## src/rtl/plane_pwm_controller_db.sv

```systemverilog
`default_nettype none
// ============================================================================
// plane_pwm_controller_db
// Double-buffered OUT_NUM-channel PWM plane driver fed by a strobed MCU byte bus.
// Revision: 1.0
// ============================================================================
module plane_pwm_controller_db #(
  parameter int OUT_NUM         = 64,
  parameter int D_WIDTH         = 8,
  parameter int C_WIDTH         = 5,
  parameter int PWM_TOP         = 30,
  parameter int MCU_CLK_DIVIDER = 2
) (
  input  logic               clk,
  input  logic               reset,
  input  logic [D_WIDTH-1:0] dataIn,
  input  logic               dataEn,
  input  logic               rs,
  output logic [OUT_NUM-1:0] pwmOut,
  output logic               mcuClk,
  output logic               swapPending
);

  localparam int                 A_WIDTH = $clog2(OUT_NUM);
  localparam logic [C_WIDTH-1:0] c_top   = C_WIDTH'(PWM_TOP);
  localparam logic [A_WIDTH-1:0] c_last  = A_WIDTH'(OUT_NUM - 1);
  localparam logic [A_WIDTH:0]   c_num   = (A_WIDTH + 1)'(OUT_NUM);

  logic [C_WIDTH-1:0] cnt_q, cnt_d;
  logic               disp_bank_q, disp_bank_d;
  logic               swap_pending_q, swap_pending_d;
  logic [A_WIDTH-1:0] addr_q, addr_d;
  logic               inc_dec_q, inc_dec_d;
  logic               pwm_enabled_q, pwm_enabled_d;
  logic               old_data_en_q, old_data_en_d;
  logic [OUT_NUM-1:0] pwm_out_q, pwm_out_d;
  logic [C_WIDTH-1:0] bank_q [2][OUT_NUM];
  logic [C_WIDTH-1:0] bank_d [2][OUT_NUM];

  logic               strobe_w;
  logic               take_swap_w;
  logic               write_bank_w;
  logic [7:0]         cmd_w;

  assign strobe_w     = ~dataEn & old_data_en_q;
  assign take_swap_w  = (cnt_q == c_top) & swap_pending_q;
  // The write bank is taken from the current register, so a write in the swap
  // cycle lands in the bank that is about to become visible.
  assign write_bank_w = ~disp_bank_q;
  assign cmd_w        = dataIn[7:0];

  always_comb begin
    cnt_d          = (cnt_q == c_top) ? '0 : cnt_q + 1'b1;
    old_data_en_d  = dataEn;
    disp_bank_d    = disp_bank_q ^ take_swap_w;
    swap_pending_d = swap_pending_q & ~take_swap_w;
    addr_d         = addr_q;
    inc_dec_d      = inc_dec_q;
    pwm_enabled_d  = pwm_enabled_q;
    bank_d         = bank_q;

    if (strobe_w) begin
      if (rs) begin
        if (cmd_w == 8'h01) begin
          for (int i = 0; i < OUT_NUM; i++) begin
            bank_d[write_bank_w][i] = '0;
          end
        end else if (cmd_w[7:1] == 7'h01) begin
          addr_d = '0;
        end else if (cmd_w[7:2] == 6'h01) begin
          inc_dec_d = cmd_w[1];
        end else if (cmd_w[7:3] == 5'h01) begin
          pwm_enabled_d = cmd_w[2];
        end else if (cmd_w[7:4] == 4'h1) begin
          swap_pending_d = 1'b1;
        end else if (cmd_w[7]) begin
          addr_d = cmd_w[A_WIDTH-1:0];
        end
      end else begin
        if ({1'b0, addr_q} < c_num) begin
          bank_d[write_bank_w][addr_q] = dataIn[C_WIDTH-1:0];
        end
        // Step is explicit at both wrap points so a non-power-of-two OUT_NUM still wraps
        if (inc_dec_q) begin
          addr_d = (addr_q == c_last) ? '0 : addr_q + 1'b1;
        end else begin
          addr_d = (addr_q == '0) ? c_last : addr_q - 1'b1;
        end
      end
    end
  end

  always_comb begin
    pwm_out_d = '0;
    for (int i = 0; i < OUT_NUM; i++) begin
      pwm_out_d[i] = pwm_enabled_q & (cnt_q < bank_q[disp_bank_q][i]);
    end
  end

  always_ff @(posedge clk or negedge reset) begin
    if (!reset) begin
      cnt_q          <= '0;
      disp_bank_q    <= 1'b0;
      swap_pending_q <= 1'b0;
      addr_q         <= '0;
      inc_dec_q      <= 1'b0;
      pwm_enabled_q  <= 1'b0;
      old_data_en_q  <= 1'b0;
      pwm_out_q      <= '0;
      for (int b = 0; b < 2; b++) begin
        for (int i = 0; i < OUT_NUM; i++) begin
          bank_q[b][i] <= '0;
        end
      end
    end else begin
      cnt_q          <= cnt_d;
      disp_bank_q    <= disp_bank_d;
      swap_pending_q <= swap_pending_d;
      addr_q         <= addr_d;
      inc_dec_q      <= inc_dec_d;
      pwm_enabled_q  <= pwm_enabled_d;
      old_data_en_q  <= old_data_en_d;
      pwm_out_q      <= pwm_out_d;
      bank_q         <= bank_d;
    end
  end

  assign pwmOut      = pwm_out_q;
  assign mcuClk      = cnt_q[MCU_CLK_DIVIDER];
  assign swapPending = swap_pending_q;

endmodule
`default_nettype wire

```

## config.mk

```make
export PLATFORM = ihp-sg13g2
export DESIGN_NAME = plane_pwm_controller_db
export DESIGN_NICKNAME = d
export VERILOG_FILES = /design/src/rtl/plane_pwm_controller_db.sv
export SDC_FILE = /design/constraint.sdc
export NUM_CORES = 2
export LEC_CHECK = 0
export BUFFER_PORTS_ARGS = -buffer_cell sg13g2_buf_4
export CAP_MARGIN = 20
export CORE_AREA = 18 18 408 411
export CTS_BUF_LIST = sg13g2_buf_8
export DETAILED_ROUTE_END_ITERATION = 10
export DIE_AREA = 0 0 426 429
export PLACE_DENSITY = 0.71
export SLEW_MARGIN = 20
export SYNTH_ARGS = -nofsm -noshare
export SYNTH_HDL_FRONTEND = slang
export SYNTH_SLANG_ARGS = --single-unit
export TNS_END_PERCENT = 100
```

## constraint.sdc

```tcl
create_clock -name clk -period 2.2 [get_ports clk]
set_clock_uncertainty 0.15 [all_clocks]
set_input_delay 0 -clock clk [delete_from_list [all_inputs] [get_ports clk]]
set_output_delay 0 -clock clk [all_outputs]
set_load 0.02 [all_outputs]
```

# After elaboration in Yosys (flattened, before gate mapping)
# Cells that the tools add are included.
[op_classes]
addsub = 3
magnitude_cmp = 69
eq_ne = 13
mux = 156
n_bitwise = 205
reduce_logical = 7
[ops]
columns = ["op", "count"]
rows = [
  ["bitwise AND 640 bit", 64],
  ["NOT 640 bit", 64],
  ["demux 320 bit (select 1 bit)", 65],
  ["2-to-1 mux 320 bit", 5],
  ["2-to-1 mux 640 bit", 2],
  ["bitwise mux 640 bit", 1],
  ["< comparator 5 bit", 64],
  ["2-to-1 mux 315 bit", 1],
  ["2-to-1 mux 310 bit", 1],
  ["2-to-1 mux 305 bit", 1],
  ["2-to-1 mux 300 bit", 1],
  ["2-to-1 mux 295 bit", 1],
  ["2-to-1 mux 290 bit", 1],
  ["2-to-1 mux 285 bit", 1],
  ["2-to-1 mux 280 bit", 1],
  ["2-to-1 mux 275 bit", 1],
  ["2-to-1 mux 270 bit", 1],
  ["2-to-1 mux 265 bit", 1],
  ["2-to-1 mux 260 bit", 1],
  ["2-to-1 mux 255 bit", 1],
  ["2-to-1 mux 250 bit", 1],
  ["2-to-1 mux 245 bit", 1],
  ["2-to-1 mux 240 bit", 1],
  ["2-to-1 mux 235 bit", 1],
  ["77 further kinds", 171],
]
[totals]
reg_bits = 720
inputBits = 12
output_inout_bits = 66
wordCells = 589

# Logic depth before layout (Yosys ltp)
[logic_depth]
word_depth = 73
ltp_mapped = 12
depth_no_buf = 6

# Worst setup path after synthesis
# Ideal clock, no wire load.
[synth_timing]
kind = "flip-flop to flip-flop"
from = "reg disp_bank_q"
to = "reg pwm_out_q[4] (netlist: pwmOut[4])"
t_arrival_ns = 1.178
required_time_ns = 1.924
path_slack_ns = 0.746
path_stages_with_launch = 10
path_buffers = 5
path_cell_list = "dfrbpq_1 > buf_2 > buf_4 > buf_4 > buf_4 > buf_2 > mux2_1 > o21ai_1 > nand4_1 > a21oi_1"
[synth_between]
elab_chain_len = 6
[synth_rtl]
columns = ["element", "line", "rtl"]
rows = [
  ["start: declaration", "30", "logic disp_bank_q, disp_bank_d;"],
  ["start signal: assignment", "117", "disp_bank_q <= disp_bank_d;"],
  ["NOT 1 -> 2 bit (not written as such)", "96", "pwm_out_d[i] = pwm_enabled_q & (cnt_q < bank_q[disp_bank_q][i]);"],
  ["2-to-1 mux 320 bit (3 in a row)", "--", ""],
  ["< comparator 5 bit", "96", ""],
  ["bitwise AND 1 bit", "96", ""],
  ["named net pwm_out_d[4]", "36", "logic [OUT_NUM-1:0] pwm_out_q, pwm_out_d;"],
  ["end signal: assignment", "123", "pwm_out_q <= pwm_out_d;"],
  ["end: declaration", "36", ""],
]
# The timed path passes the listed nets, and every way through them passes these cells. The select of a mux whose other input is x is not followed.
# A chain may end at the register's enable or synchronous reset.

# Worst setup path in the final report
[layout_timing]
from = "reg disp_bank_q"
to = "reg pwm_out_q[61] (netlist: pwmOut[61])"
# The elaborated chain is that of the path after synthesis.

==> out/metrics.yaml <==
holdCritStartpoint: "dataIn[5]"
worstMarginPinSlew_ns: 0.4571
vdd_drop_max_v: 0.01068
grt_pass1_vias: 40627
core-area_sq_mm: 0.1517
placed_cell_area_sq_mm: 0.08498
cts_buffers: 108
die-area_sq_mm: 0.1828
seq_power_share: 0.626
slowest_stage: "dfrbpq_1"
grt_first_pass_wirelength_mm: 289.0
synthTopCellsByCount: "o21ai_1, nand2_1, dfrbpq_1"
rows: 103
synth_fp_nets: 5694
end_kind: "flip-flop"
synthTopCellsByArea: "dfrbpq_1, o21ai_1, a21oi_1"
p_leak_nw: 4517
start_kind: "flip-flop"
dpl.hpwl_mm: 142.9
finalSetupViolCount: 0
path_class: "flip-flop to flip-flop"
htree_levels: 4
start_util: 0.5462
drc: 0
place_congestion: 0.4875
chipWidth_um: 426
crit_chain: "buf_1 -> buf_1 -> buf_1 -> buf_1 -> mux2_1 -> nand3_1 -> a21oi_1 -> nand3_1 -> a21oi_1 -> and2_1"
drv_fanout: 1
clock-sinks: 720
fin_nets: 6249
reg2reg_slack_ns: 0.13
grt_max_degree: 17
insertion_delay_ns: 0.40
yosysMostFrequentCell: "o21ai_1"
finalCritPeriodShare: 0.9396
switching_power_mw: 8.249
ys_ff_latch: 720
timing.final.ws_setup_ns: 0.1328
hold_violations: 0
arrival_ns: 2.20
slowest_delay_ns: 0.30
stdcell_count: 6244
io_pins: 78
cts_tree: "built"
cts_max_path_buffers: 3
tap_cells: 0
grt_usage: 0.1303
crit_required_ns: 2.33
swShare: 0.2290
clk_pin_slew_ns: 0.04
path_max_fanout: 8
holdPathEnd: "addr_q[5]$_DFFE_PN0P_"
first_pass_iters: 5
fin_util: 0.5797
area_growth_syn_to_layout_pct: 6.139
period_needed_ns: 2.067
p_int_mw: 27.76
pre_cts_ws_ns: -0.08219
slew_headroom: 0.8177
clockPowerShare: 0.200
fillCellCount: 8186
via_per_inst: 6.798
wl_mm: 188.4
min_path_type: "input pin to flip-flop"
hold-path-cell-count: 4
grt_antenna_before_repair: 0
max_freq_mhz: 483.8
die_h_um: 429
status: "finished with violations"
synth_ff_type: "dfrbpq_1"
grt_overflow: 0
wl_metal4_mm: 10.95
synth.cell_area_sq_mm: 0.08288
syn_inst: 5682
num_vias: 42447
wire_per_inst_um: 30.17
yosysTopAreaCell: "dfrbpq_1"
layout-drive-gt1-share: 0.09066
reg2reg_depth: 10
yosysSeqAreaShare: 0.4256
rr_startpoint: "disp_bank_q$_DFF_PN0_"
crit_top_cell: "buf_1"
root_buffer: "buf_8"
drtIter0Drc: 2787
violations: "fanout limit"
synth_cell_types: 33
max_cap_viol_count: 0
yosysTopAreaCellShare: 0.4256
reg2reg_to: "pwmOut[61]$_DFF_PN0_"
metal2_length_mm: 92.14
placed_cells: 6110
combPwrFrac: 0.173
power.density_mw_per_mm2: 409.4
ant_nets: 0
route.metal3.wl_mm: 85.18
tns_ns: 0
io_buffers: 77
final_cell_area_sq_mm: 0.08797
drv_slew: 0
rsz0062_at_grt: "false"
synth.avg_cell_area_sq_um: 14.59
synth-warning-count: 1
## critical path, delay by kind of cell (launching register included)
family	cells	cell delay, ns
AOI/OAI and AO/OA	2	0.20
buffers and inverters	4	0.87
and+or+nand+nor	3	0.27
muxes	1	0.16
DFF	1	0.30
## registers in the layout (all words and copies together) (netlist names), 5 cells and up
| register | flops |
|---|---|
| bank_q | 640 |
| pwmOut | 64 |
| addr_q | 6 |
| cnt_q | 5 |
## cell families (layout without fill, tap and decap cells)
logic type             Yosys count  after routing  share of synthesized area
other                            0              1                          0
multiplexers                   171            171                    0.03744
AO/OA/AOI/OAI                 2010           2010                     0.2429
AND/OR/NAND/NOR               2139           2139                     0.2089
buffers and inverters          638           1199                    0.08442
XOR/XNOR                         4              4                  0.0007006
flip-flops                     720            720                     0.4256
## cells in the final DEF (no fill, tap or decap)
cell type	count
nor2b_1	573
buf_1	790
buf_4	108
dfrbpq_1	720
o21ai_1	884
or3_1	1
buf_2	97
or2_1	37
inv_8	1
a22oi_1	139
and3_1	1
nor4_1	9
a21oi_1	670
inv_1	44
nand2b_1	94
nor2_1	404
nand3_1	114
nand2_1	799
buf_8	142
nor3_1	46
and2_1	41
a21o_1	41
a221oi_1	66
nand2b_2	2
nor2_2	2
nand4_1	4
dlygate4sd3_1	17
a21oi_2	210
nand3b_1	6
and4_1	2
antennanp	1
xnor2_1	3
and3_2	3
mux2_1	171
xor2_1	1
nor4_2	1
## final cells by class
class	count	area, sq um	share of cell area
clock inverters	3	29.03	0.0003300
repair buffers	1041	9143	0.1039
flip-flops and latches	720	35270	0.4010
inverters	42	228.6	0.002599
multi-input cells	4324	40620	0.4618
clock buffers	113	2665	0.03030
diodes	1	5.443	0.00006188
## worst max-delay path by stage
| stage | start | end | cells past startpoint |
|---|---|---|---|
| 2_1_floorplan | disp_bank_q$_DFF_PN0_ | pwmOut[4]$_DFF_PN0_ | 9 |
| 3_5_place_dp | addr_q[2]$_DFFE_PN0P_ | bank_q[56]$_DFFE_PN0P_ | 8 |
| 3_3_place_gp | addr_q[2]$_DFFE_PN0P_ | bank_q[59]$_DFFE_PN0P_ | 9 |
| 4_1_cts | addr_q[2]$_DFFE_PN0P_ | bank_q[59]$_DFFE_PN0P_ | 9 |
| 5_1_grt | cnt_q[0]$_DFF_PN0_ | swapPending$_DFF_PN0_ | 8 |
| 6_report | disp_bank_q$_DFF_PN0_ | pwmOut[61]$_DFF_PN0_ | 10 |
## through the flow
stage                     total power [mW]  hold WS [ns]
after detailed placement             28.82      -0.03366
after global placement               28.48      -0.03360
after floorplan                      26.96       -0.1178
final                                36.02        0.1232
after CTS                            35.90       0.05323
after global routing                 37.38       0.04498
## power by group through the flow
stage	logic, mW	registers (mW)	clock network (mW)
global route	6.91	22.8	7.67
global placement	5.85	22.6	0
CTS	6.17	22.5	7.19
finish	6.24	22.6	7.22
detailed placement	6.13	22.7	0
floorplan	4.82	22.1	0
## routing by layer
metal / part of all wire / track usage
Metal5: 0.00076 / 0
Metal4: 0.058 / 0.007176
Metal3: 0.45 / 0.2113
Metal2: 0.49 / 0.3137
## repair_timing
item	in CTS	in global routing
setup buffers	0	0
resized for setup	2	1
endpoints found under the hold margin	155	0
endpoints found under the setup margin	5	4
hold buffers	17	0
cloned	0	0
(Power assumes the default switching activity.)
